[src/rtl/jerky_pkg.sv]
// Shared types and mode encodings for the parametrised jerky counter.
package jerky_pkg;

  localparam logic [1:0] MODE_UP_ENC    = 2'b00;
  localparam logic [1:0] MODE_JERKY_ENC = 2'b01;
  localparam logic [1:0] MODE_DOWN_ENC  = 2'b10;
  localparam logic [1:0] MODE_HOLD_ENC  = 2'b11;

  typedef enum logic [1:0] {
    MODE_UP    = MODE_UP_ENC,
    MODE_JERKY = MODE_JERKY_ENC,
    MODE_DOWN  = MODE_DOWN_ENC,
    MODE_HOLD  = MODE_HOLD_ENC
  } mode_t;

  typedef enum logic {
    PH_FWD  = 1'b0,
    PH_BACK = 1'b1
  } phase_t;

endpackage

[src/rtl/jerky_step.sv]
// Combinational step: next count value and wrap flag for the selected mode.
module jerky_step
  import jerky_pkg::*;
#(
  parameter int unsigned WIDTH = 8,
  parameter int unsigned JUMP  = 3,
  parameter int unsigned BACK  = 1
) (
  input  logic [WIDTH-1:0] count,
  input  mode_t            mode,
  input  phase_t           phase,
  output logic [WIDTH-1:0] next_count_c,
  output logic             next_wrap_c
);

  localparam int unsigned XW = WIDTH + 1;

  logic [XW-1:0] ext;

  // One extra bit catches both carry-out and borrow on every step.
  always_comb begin
    ext = {1'b0, count};
    unique case (mode)
      MODE_UP:    ext = {1'b0, count} + XW'(1);
      MODE_DOWN:  ext = {1'b0, count} - XW'(1);
      MODE_JERKY: ext = (phase == PH_FWD) ? ({1'b0, count} + XW'(JUMP))
                                          : ({1'b0, count} - XW'(BACK));
      MODE_HOLD:  ext = {1'b0, count};
      default:    ext = {1'b0, count};
    endcase
    next_count_c = ext[WIDTH-1:0];
    next_wrap_c  = ext[WIDTH];
  end

endmodule

[src/rtl/jerky_counter_param.sv]
// Free-running counter with up/jerky/down/hold modes, load, enable,
// a jerky phase indicator and a one-cycle wrap pulse.
module jerky_counter_param
  import jerky_pkg::*;
#(
  parameter int unsigned WIDTH = 8,
  parameter int unsigned JUMP  = 3,
  parameter int unsigned BACK  = 1
) (
  input  logic             clock,
  input  logic             reset,
  input  logic             en,
  input  logic [1:0]       mode,
  input  logic             load,
  input  logic [WIDTH-1:0] load_val,
  output logic [WIDTH-1:0] count,
  output logic             phase,
  output logic             wrap
);

  mode_t            mode_sel;
  phase_t           phase_q;
  phase_t           phase_d;
  logic [WIDTH-1:0] count_d;
  logic             wrap_d;
  logic [WIDTH-1:0] step_count;
  logic             step_wrap;

  assign mode_sel = mode_t'(mode);

  jerky_step #(
    .WIDTH (WIDTH),
    .JUMP  (JUMP),
    .BACK  (BACK)
  ) u_step (
    .count        (count),
    .mode         (mode_sel),
    .phase        (phase_q),
    .next_count_c (step_count),
    .next_wrap_c  (step_wrap)
  );

  // Priority load > enable > idle; leaving jerky mode always rearms a forward step.
  always_comb begin
    count_d = count;
    phase_d = phase_q;
    wrap_d  = 1'b0;
    if (load) begin
      count_d = load_val;
      phase_d = PH_FWD;
    end else begin
      if (mode_sel != MODE_JERKY) begin
        phase_d = PH_FWD;
      end else if (en) begin
        phase_d = (phase_q == PH_FWD) ? PH_BACK : PH_FWD;
      end
      if (en) begin
        count_d = step_count;
        wrap_d  = step_wrap;
      end
    end
  end

  always_ff @(posedge clock or negedge reset) begin
    if (!reset) begin
      count   <= '0;
      phase_q <= PH_FWD;
      wrap    <= 1'b0;
    end else begin
      count   <= count_d;
      phase_q <= phase_d;
      wrap    <= wrap_d;
    end
  end

  assign phase = phase_q;

endmodule
[config.mk]
export PLATFORM = ihp-sg13g2
export DESIGN_NAME = jerky_counter_param
export DESIGN_NICKNAME = d
export VERILOG_FILES = /design/src/rtl/jerky_pkg.sv /design/src/rtl/jerky_step.sv /design/src/rtl/jerky_counter_param.sv
export SDC_FILE = /design/constraint.sdc
export NUM_CORES = 1
export LEC_CHECK = 0
export BUFFER_PORTS_ARGS = -buffer_cell sg13g2_buf_2
export CORE_ASPECT_RATIO = 1.1
export CORE_MARGIN = 20
export CORE_UTILIZATION = 30
export DETAILED_ROUTE_END_ITERATION = 10
export GPL_ROUTABILITY_DRIVEN = 1
export GPL_TIMING_DRIVEN = 1
export PLACE_DENSITY = 0.48
export SYNTH_ARGS = -nofsm -noshare
export SYNTH_HDL_FRONTEND = slang
export SYNTH_SLANG_ARGS = --single-unit
[constraint.sdc]
create_clock -name clock -period 1.1 [get_ports clock]
set_clock_uncertainty 0.1 [all_clocks]
set_input_delay 0.055 -clock clock [delete_from_list [all_inputs] [get_ports clock]]
set_output_delay 0.055 -clock clock [all_outputs]
set_load 0.1 [all_outputs]
Word level (Yosys, flattened, before mapping)
Index checks and enable logic that the tools add are counted.
Cells by class
  add/sub/neg operators: 3
  eq/ne operators: 5
  mux-type cells: 10
  reductions and logical operators: 4
Operator list (number)
  $pmux W9 S4: 1
  $mux W8: 2
  $add A8 B1 Y9 const B: 1
  $add A8 B2 Y9 const B: 1
  $mux W9: 1
  $sub A8 B1 Y9 const B: 1
  $mux W1: 6
  $eq A2 B2 Y1 const B: 2
  $reduce_bool A3 Y1: 1
  $eq A2 B1 Y1 const B: 1
  $logic_not A2 Y1: 1
  $ne A2 B1 Y1 const B: 1
  $ne A2 B2 Y1 const B: 1
  $reduce_and A2 Y1: 1
  $reduce_bool A2 Y1: 1
Storage, ports and cells
  register bits after elaboration: 10
  input bits: 14
  output and inout port bits: 10
  logic and storage cells: 25

Logic depth before layout (Yosys ltp)
Gate-level depths: netlist of run 1.
  depth after elaboration: 5
  gate-level depth with buffers: 8
  gate-level depth less buffers: 6

Hierarchy
Synthesis of run 1 repeated with hierarchy kept, for this count alone.
Second synthesis, totals
  cells, all modules: 109
  area total of the unflattened synthesis: 1729.1 µm²
Modules (own cells, without submodules)
  jerky_counter_param: instances 1, cells an instance 33, area an instance 880.0 µm², seq. area each 489.9 µm²
  jerky_step: instances 1, cells an instance 76, area an instance 849.1 µm², seq. area each 0.0 µm²

Least setup slack after synthesis of run 1
No wires, ideal clock.
  path type: register -> register
  from: register count[0]
  to: register count[7]
  setup time: 118 ps
  arrival time: 1345 ps
  required time: 882 ps
  setup slack: -463 ps
  stages on the path, launching flop included: 8
  buffers on the path: 1
  period minus slack after synthesis: 1563 ps
  cells stage by stage: dfrbpq_1 -> buf_8 -> and2_1 -> a22oi_1 -> nor3_2 -> nand3_1 -> a221oi_1 -> nand2b_1
Between the ends
  cells in the longest elaborated chain, start to end: 5
  elaborated cells on any way between the ends: 7
  those cells by class: add/sub (3); mux (4)
RTL lines
  start, declared: RTL line jerky_counter_param.sv:16  | output logic [WIDTH-1:0] count,
  start signal, assigned: RTL line jerky_counter_param.sv:70  | count <= count_d;
  $add A8 B2 Y9 or $sub A8 B1 Y9 (tied branches): RTL line jerky_step.sv:26, jerky_step.sv:25, jerky_step.sv:27
  $mux W9: RTL line jerky_step.sv:26  | MODE_JERKY: ext = (phase == PH_FWD) ? ({1'b0, count} + XW'(JUMP))
  $pmux W9 S4 (*): RTL line jerky_step.sv:23  | unique case (mode)
  $mux W8 (*): RTL line jerky_counter_param.sv:57  | if (en) begin
  $mux W8 (*): RTL line jerky_counter_param.sv:48  | if (load) begin
Every way passes the cells marked *; elsewhere a longest branch is shown, timed or not. The select of a mux whose other input is x is not followed.
A chain may end at the register's enable or synchronous reset.

Final worst setup path of run 1
  from: register phase_q, in the netlist phase
  to: register count[5]
Between the ends
  cells in the longest elaborated chain, start to end: 4
RTL lines
  start, declared: RTL line jerky_counter_param.sv:22  | phase_t phase_q;
  start signal, assigned: RTL line jerky_counter_param.sv:71  | phase_q <= phase_d;
  $mux W9: RTL line jerky_step.sv:26
  $pmux W9 S4: RTL line jerky_step.sv:23
  $mux W8: RTL line jerky_counter_param.sv:57
  $mux W8: RTL line jerky_counter_param.sv:48
Every way passes these cells. The select of a mux whose other input is x is not followed.

==> impl_summary.md, run 1 <==
Timing
After layout, the minimum clock period comes to 1190 ps. Setup repair after global routing could not meet its margin everywhere. Setup violations remaining at the end of the flow were counted as 7. Final hold analysis gives a worst-case slack of roughly 10 ps. The max-slew violation count is 0. The max-fanout violation count is 0. In the post-route analysis, the smallest setup slack over all paths is -89.4 ps. The relative max-transition margin is 91.1%. Derived from the worst setup path, the maximum achievable clock frequency is 841 MHz. At the pin with the least slew margin, the transition time is 222 ps. The final hold violation count is 0. The fraction of the cycle the final worst path needs is 108%.

Cells and area
After routing the design area is ~0.0024 mm^2. The layout cell share with drive strength beyond 1 is between 20% and 30%. For this run, the share of the core covered by cells in the final layout is between 40 and 50%.

The count of cells in the finished layout, fillers not included, comes to 199. The repair_antennas step left the layout with diodes totalling 0. From synthesis to final layout, the design area changed by 35.4%. The fill cell total of the finished layout is 348. The final net count is 214.

Worst setup path
The signal on the critical path passes through nand2_2 > o21ai_1 > buf_2 > buf_2 > mux2_1 > a221oi_1 > a21oi_1. The data required time at the worst endpoint is 1050 ps. Data on the critical path arrives at its endpoint at 1130 ps. The most prevalent standard cell on the critical path is sg13g2_buf_2. The slowest cell on the critical path is sg13g2_dfrbpq_2.

The endpoint class of the critical path is a flop. In this run the worst path has a maximum fanout of 6. The type of element launching the critical path is a flop.

The peak per-stage delay on the critical path is 210 ps. The worst setup path is of the reg2reg kind.

Clocking
TritonCTS built the clock tree. At the later pin of the worst-skew pair, clock insertion delay measures 170 ps. In this run the deepest clock path goes through 2 buffers. The clock transition at the registers of the reported paths is approximately 40 ps. The total CTS buffers is 3. The count of clock tree sinks is 10. In this run the number of H-tree levels came out at 1. The buffer cell driving the clock tree root is sg13g2_buf_4.

Route
The first routing iteration left 53 violations. The via density per instance is 5.90. In this run the remaining antenna-violating nets after routing total 0. Dividing the detail-routed wire length by the instance count gives 23.1 um. Summed over all layers, the routed wires come to 4.60 mm.

After detailed routing, the number of remaining DRC violations is 0. The number of detailed-routing iterations run before antenna repair is 4. The count of vias placed by the detailed router is roughly 1200.

Synthesis
The flip-flop and latch count after synthesis is 10. The net count of the mapped netlist is roughly 140. For this run, the number of Yosys warnings is 1. The gate count of the mapped netlist is 129.

The synthesized netlist occupies a cell area of 0.00176 mm^2. The number of library cell types mapped by synthesis is 33. The post-synthesis sequential area ratio is between 20% and 30%. The average cell area after synthesis is around 14 um^2.

Outcome
The run finished, with violations left. The final reports fail on negative setup slack.

Global route
The initial antenna violation count is 0. The first global-routing pass estimated 6.95 mm of wire. The leftover overflow at the end of global routing is 0.

Entering global routing, the biggest net connects 9 pins. The number of global-route vias before repair came to 1111. The total routing usage reported by global routing is 4.63%.

Die
For this configuration, the core starts out at a cell density of 32.2%. The die is 113 um wide. 24 I/O pins were placed. The number of well taps is 0.

The total die area is 0.0136 mm^2. The die is 120 um tall. The number of placement rows is 20. The standard cell core area is 0.00548 mm^2.

Placement
The routability congestion estimate from global placement is 0.494. The final HPWL from detailed placement is 3.66 mm. Once placement finished, the instance area stood at between 0.002 and 0.0025 mm^2.

Once placement completed, the tool counted placed cells totaling 182. The number of input and output port buffers inserted is 23.

Worst hold path
The kind of path behind the tightest hold check is in2async.

Power
The power density of the placed cells is 541 mW/mm^2. The worst vdd rail ir drop is 8.96 mV. The reported leakage power is 0.205 uW.

Run
Across the run, the number of max-cap violations was 0.
## cells in the final DEF (no fill, tap or decap), types with 4 or more instances in the layout
master / count
sg13g2_buf_1: 37
sg13g2_buf_2: 32
sg13g2_o21ai_1: 10
sg13g2_a221oi_1: 9
sg13g2_nand2_1: 9
sg13g2_inv_1: 8
sg13g2_a21oi_1: 7
sg13g2_and2_1: 6
sg13g2_nor2_1: 6
sg13g2_dlygate4sd3_1: 6
sg13g2_a22oi_1: 5
sg13g2_a21oi_2: 5
sg13g2_buf_4: 5
sg13g2_dfrbpq_2: 5
sg13g2_dfrbpq_1: 5
sg13g2_nor2b_1: 4
sg13g2_nand3_1: 4
sg13g2_nand2b_1: 4
sg13g2_xnor2_1: 4
## repair_timing
action	CTS	global route
endpoints found under the hold margin	6	0
pin swaps	11	10
setup buffers	4	3
endpoints found under the setup margin	7	7
resized for setup	6	7
hold buffers	6	0
## cells by family (layout without fill, tap and decap cells)
logic type / count (synthesis) / in the layout / synth area share [%]
flops: 10 / 10 / 27.8
buf+inv: 18 / 88 / 10.9
mux: 5 / 5 / 5.36
xor+xnor: 6 / 6 / 4.94
compound gates: 37 / 37 / 22.9
simple gates: 53 / 53 / 28.1
## registers in the layout (all words and copies together) (netlist names)
name and count:
count 8, wrap 1, phase 1
## cells in the mapped netlist
cell type	number	area share [%]
sg13g2_buf_2	3	1.5
sg13g2_or2_2	2	1.2
sg13g2_a21oi_1	11	5.7
sg13g2_mux2_2	2	2.3
sg13g2_and3_1	1	0.72
sg13g2_inv_1	8	2.5
sg13g2_xnor2_1	4	3.3
sg13g2_or2_1	1	0.51
sg13g2_nor2_1	7	2.9
sg13g2_nand4_1	1	0.62
sg13g2_nor2b_2	1	0.72
sg13g2_nand2b_1	4	2.1
sg13g2_nand3b_1	3	2.2
sg13g2_buf_1	1	0.41
sg13g2_nand2_1	11	4.5
sg13g2_buf_4	3	2.5
sg13g2_nor2b_1	4	2.1
sg13g2_a21oi_2	1	0.82
sg13g2_a22oi_1	5	3.1
sg13g2_a221oi_1	9	7.4
sg13g2_nor4_2	1	1.2
sg13g2_dfrbpq_1	10	28
sg13g2_nand2_2	1	0.62
sg13g2_buf_8	3	4.0
sg13g2_mux2_1	3	3.1
sg13g2_nor3_1	3	1.5
sg13g2_o21ai_1	10	5.1
sg13g2_nor3_2	1	0.93
sg13g2_and2_1	7	3.6
sg13g2_nor4_1	1	0.62
sg13g2_nand3_1	4	2.1
sg13g2_a21o_1	1	0.72
sg13g2_xor2_1	2	1.6
## worst paths after layout
path / from / endpoint / slack [ps] / depth (start not counted)
min reg2reg: count[5] / count[5] / 270 / 2
max reg2reg: phase / count[5] / -90 / 7
min: reset / count[7] / 10 / 1
min in group clock: load_val[3] / count[3] / 10 / 3
max in group asynchronous: reset / phase / 670 / 2
max: phase / count[5] / -90 / 7
## final cells by class
type                       count  area [um^2]  share of cell area [%]
clock buffer                   4         50.8                    2.13
inverter                       8         43.5                    1.83
multi-input combinational    101         1110                    46.7
sequential                    10          499                    20.9
timing repair buffer          76          679                    28.4
## critical path: cells and delay by family (launching register included)
kind	cells	cell delay [ps]
AO/OA/AOI/OAI	3	340
AND/OR/NAND/NOR	1	60
multiplexers	1	100
flip-flops	1	210
buffers and inverters	2	270
## per-layer routing
metal | routed length [um] | share of wire (%) | global-route usage, %
Metal3 | 1890 | 41 | 6.81
Metal2 | 2440 | 53 | 12.3
Metal5 | 0 | 0 | 0
Metal4 | 259 | 5.6 | 0.108
## metrics by stage
step | TNS, ps | worst slack, ps | power, uW
after floorplan | -1340 | -273 | 946
after global placement | -231 | -52.9 | 1060
after detailed placement | -292 | -78.6 | 1060
after CTS | -331 | -69.2 | 1280
after global routing | -959 | -149 | 1350
final | -480 | -89.4 | 1290
## report_power, final
group          switching (uW)  internal, uW
Clock                    85.3           110
Combinational             325           193
Sequential               37.6           541
Note: power is estimated with default switching activity, not from simulation.
==> run 2: changes to the inputs <==
clock period = 1.05 ns   (was 1.1 ns; I/O delays follow)
==> run 2 against run 1 <==
Net effect:
- the flow still finishes with violations (negative setup slack)
- critical path type unchanged
- power rose by 6.6%
- via count rose by 0.77%
- highest routed layer unchanged
- final area rose by 3.1%
==> impl_summary.md, run 2 (synthesis gave the netlist of run 1 again) <==
Run
The count of maximum capacitance violations came to 0 (unchanged).

Route
The iteration-0 DRC count of the detailed router is 42 (-21%). The remaining number of nets flagged by the antenna check after routing is 0 (unchanged). The via density per instance came to 5.67 (-4.1%). The Metal2 routed wirelength after detailed routing is 2.54 mm (+4.2%). The aggregate routed wire length was 4.73 mm (+3.0%). The count of vias placed by the detailed router was 1184 (+0.77%). The total DRC errors in the routed layout is 0 (unchanged).

The number of detailed-routing iterations run before antenna repair came to 4 (unchanged). The Metal4 wire length was 149 um (-42%). The final routed wire length divided by cell count is 22.6 um (-1.9%). The routed length on Metal3 is 2.04 mm (+7.7%).

Global route
The first-pass GRT wire length is 7.48 mm (+7.7%). The number of global-route vias before repair is 1166 (+5.0%). The leftover overflow at the end of global routing is 0 (unchanged). The pin count of the biggest net entering global routing was 8 (-1). The initial antenna violation count was 0 (unchanged). The total routing usage reported by global routing is 5.03% (+0.40 points).

Timing
The total negative slack for setup checks came to -815 ps (-335 ps). The fmax is 846 MHz (+0.57%). The max-slew violation count was 0 (unchanged).

The fraction of the cycle the final worst path needs is 113% (+4.5 points). The max-fanout violation count came to 0 (unchanged). The final hold violation count is 0 (unchanged). Setup repair after global routing could not meet its margin everywhere.

The count of final setup violators is 8 (+1). The time the final worst path needs with I/O delays and setup came to 1180 ps (-6.78 ps). The worst hold slack is 6.08 ps (-3.85 ps). The worst setup slack after layout came to -133 ps (-43.2 ps). The relative max-transition margin came to 91.3% (+0.16 points). The transition at the pin with the smallest max-transition slack was 218 ps (-3.95 ps).

Worst setup path
The critical path buffer and inverter count was 1 (-1). The type of element launching the critical path is a flop. The highest net fanout along the worst path is 6 (unchanged). The number of cell instances on the worst register-to-register path is 7 (unchanged). The number of logic stages on the critical path including buffering came to 7 (unchanged). The arrival time at the worst endpoint is 1140 ps (about the same). The data required time at the worst endpoint was 1010 ps (-40 ps). The slowest cell on the critical path is sg13g2_dfrbpq_2. The type of the worst setup path is reg2reg.

The peak per-stage delay on the critical path is 210 ps (about the same). The kind of cell adding the most delay to the critical path is compound AO/OA/AOI/OAI gates. The critical path goes through or2_2 > a22oi_1 > nor3_2 > buf_2 > mux2_1 > a221oi_1 > a21oi_1.

STA classifies the critical path endpoint as a flop.

Cells and area
The combined flip-flop and latch cell area is 499 um^2 (unchanged). The layout cell share with drive strength beyond 1 came to 25.4% (-4.3 points). The fill cell total of the finished layout was 352 (+1.1%). The number of flip-flops in the largest register was 8 (unchanged).

The most frequent standard cell in the layout excluding fill and tap cells is sg13g2_buf_1. The antenna cell count is 0 (unchanged). The final net count came to 224 (+4.7%). The combined area of the multi-input logic cells is 0.00110 mm^2 (-0.98%). In the layout the commonest cells are 49 x sg13g2_buf_1, 29 x sg13g2_buf_2, 10 x sg13g2_o21ai_1, 10 x sg13g2_a21oi_1. The utilization after layout is 44.9% (+1.4 points).

The register bank with the most flops is count. Relative to the synthesized area, the layout overhead comes to 39.7%. The final cell count without fillers is 209 (+5.0%).

Clocking
The H-tree depth reported by CTS was 1 (unchanged). The deepest clock path buffer count is 2 (unchanged). The clock transition at the registers of the reported paths is 50 ps (about the same). The total CTS buffers is 3 (unchanged). The count of clock tree sinks is 10 (unchanged). The clock latency on the worst-skew pair is 180 ps (about the same).

TritonCTS built the clock tree. The cell sitting at the root of the clock tree is a sg13g2_buf_4.

Power
The power density of the placed cells is 560 mW/mm^2 (+3.4%). The worst vdd rail ir drop is 6.70 mV (-25%). The post-layout total power was 1380 uW (+6.6%). The reported leakage power is 0.201 uW (-2.1%).

Worst hold path
The tightest min-delay check is of the in2reg type. The number of cells on the worst hold path is 3.

Die
The number of placement rows came to 20 (unchanged). The standard cell core area is 0.00548 mm^2 (unchanged). The starting density of the core is 32.2% (unchanged). The number of top-level pins was 24 (unchanged). The die height is 120 um (unchanged). The number of well taps is 0 (unchanged). The total die area is 0.0136 mm^2 (unchanged). The chip width is 113 um (unchanged).

Outcome
The checks that failed: negative setup slack. The run finished, with violations left.

Placement
The number of input and output port buffers inserted came to 23 (unchanged). The cell count after placement was 186 (+2.2%). The final HPWL from detailed placement is 3.78 mm (+3.3%). The routability congestion estimate from global placement was 0.497 (+0.49%).
==> run 2: cell count changes in the layout (fill, tap and decap cells not counted), moves of 3 or more <==
cell            previous run  this run
sg13g2_buf_1              37        49
sg13g2_a21oi_1             7        10
sg13g2_a21oi_2             5         2
sg13g2_buf_2              32        29
==> run 2: repair_timing <==
action / 4_1_cts / 5_1_grt
gates resized for setup: 5 / 6
setup buffers: 4 / 8
setup endpoints to repair: 8 / 9
hold buffers: 7 / 0
hold endpoints to repair: 7 / 0
pin swaps: 8 / 8
==> run 2: cell type report <==
| type | count | share of cell area (%) |
|---|---|---|
| Timing Repair Buffer | 86 | 31.0 |
| Multi-Input combinational cell | 101 | 44.8 |
| Clock buffer | 4 | 2.06 |
| Sequential cell | 10 | 20.3 |
| Inverter | 8 | 1.77 |
==> run 2: worst paths after layout <==
kind | startpoint | end | slack (ps)
setup / recovery | count[1] | count[5] | -130
hold / removal | load_val[4] | count[4] | 6
setup reg to reg | count[1] | count[5] | -130
hold reg to reg | count[5] | count[5] | 280
max in group asynchronous | reset | wrap | 600
min in group asynchronous | reset | count[5] | 20
==> run 2: metal layers <==
layer   up-vias  GRT usage (%)  share of wire [%]
Metal4        0              0                3.1
Metal5        -              0                  0
Metal3       39           7.54                 43
Metal1      626              -                  -
Metal2      519           13.3                 54
==> run 2: worst min-delay path, stage by stage <==
cell and delay [ps]:
sg13g2_buf_2 50, sg13g2_nand2b_1 70, sg13g2_and3_1 80
==> run 2: stage by stage <==
step           area, um^2  setup WS, ps
4_1_cts              2370          -115
5_1_grt              2460          -206
3_5_place_dp         2160          -168
6_report             2460          -133
3_3_place_gp         2160          -142
2_1_floorplan        1780          -323
==> run 2: report_power, final <==
part,internal (uW),switching [uW],total [uW]
sequential,566,36.7,603
combinational,216,341,557
clock,116,101,218
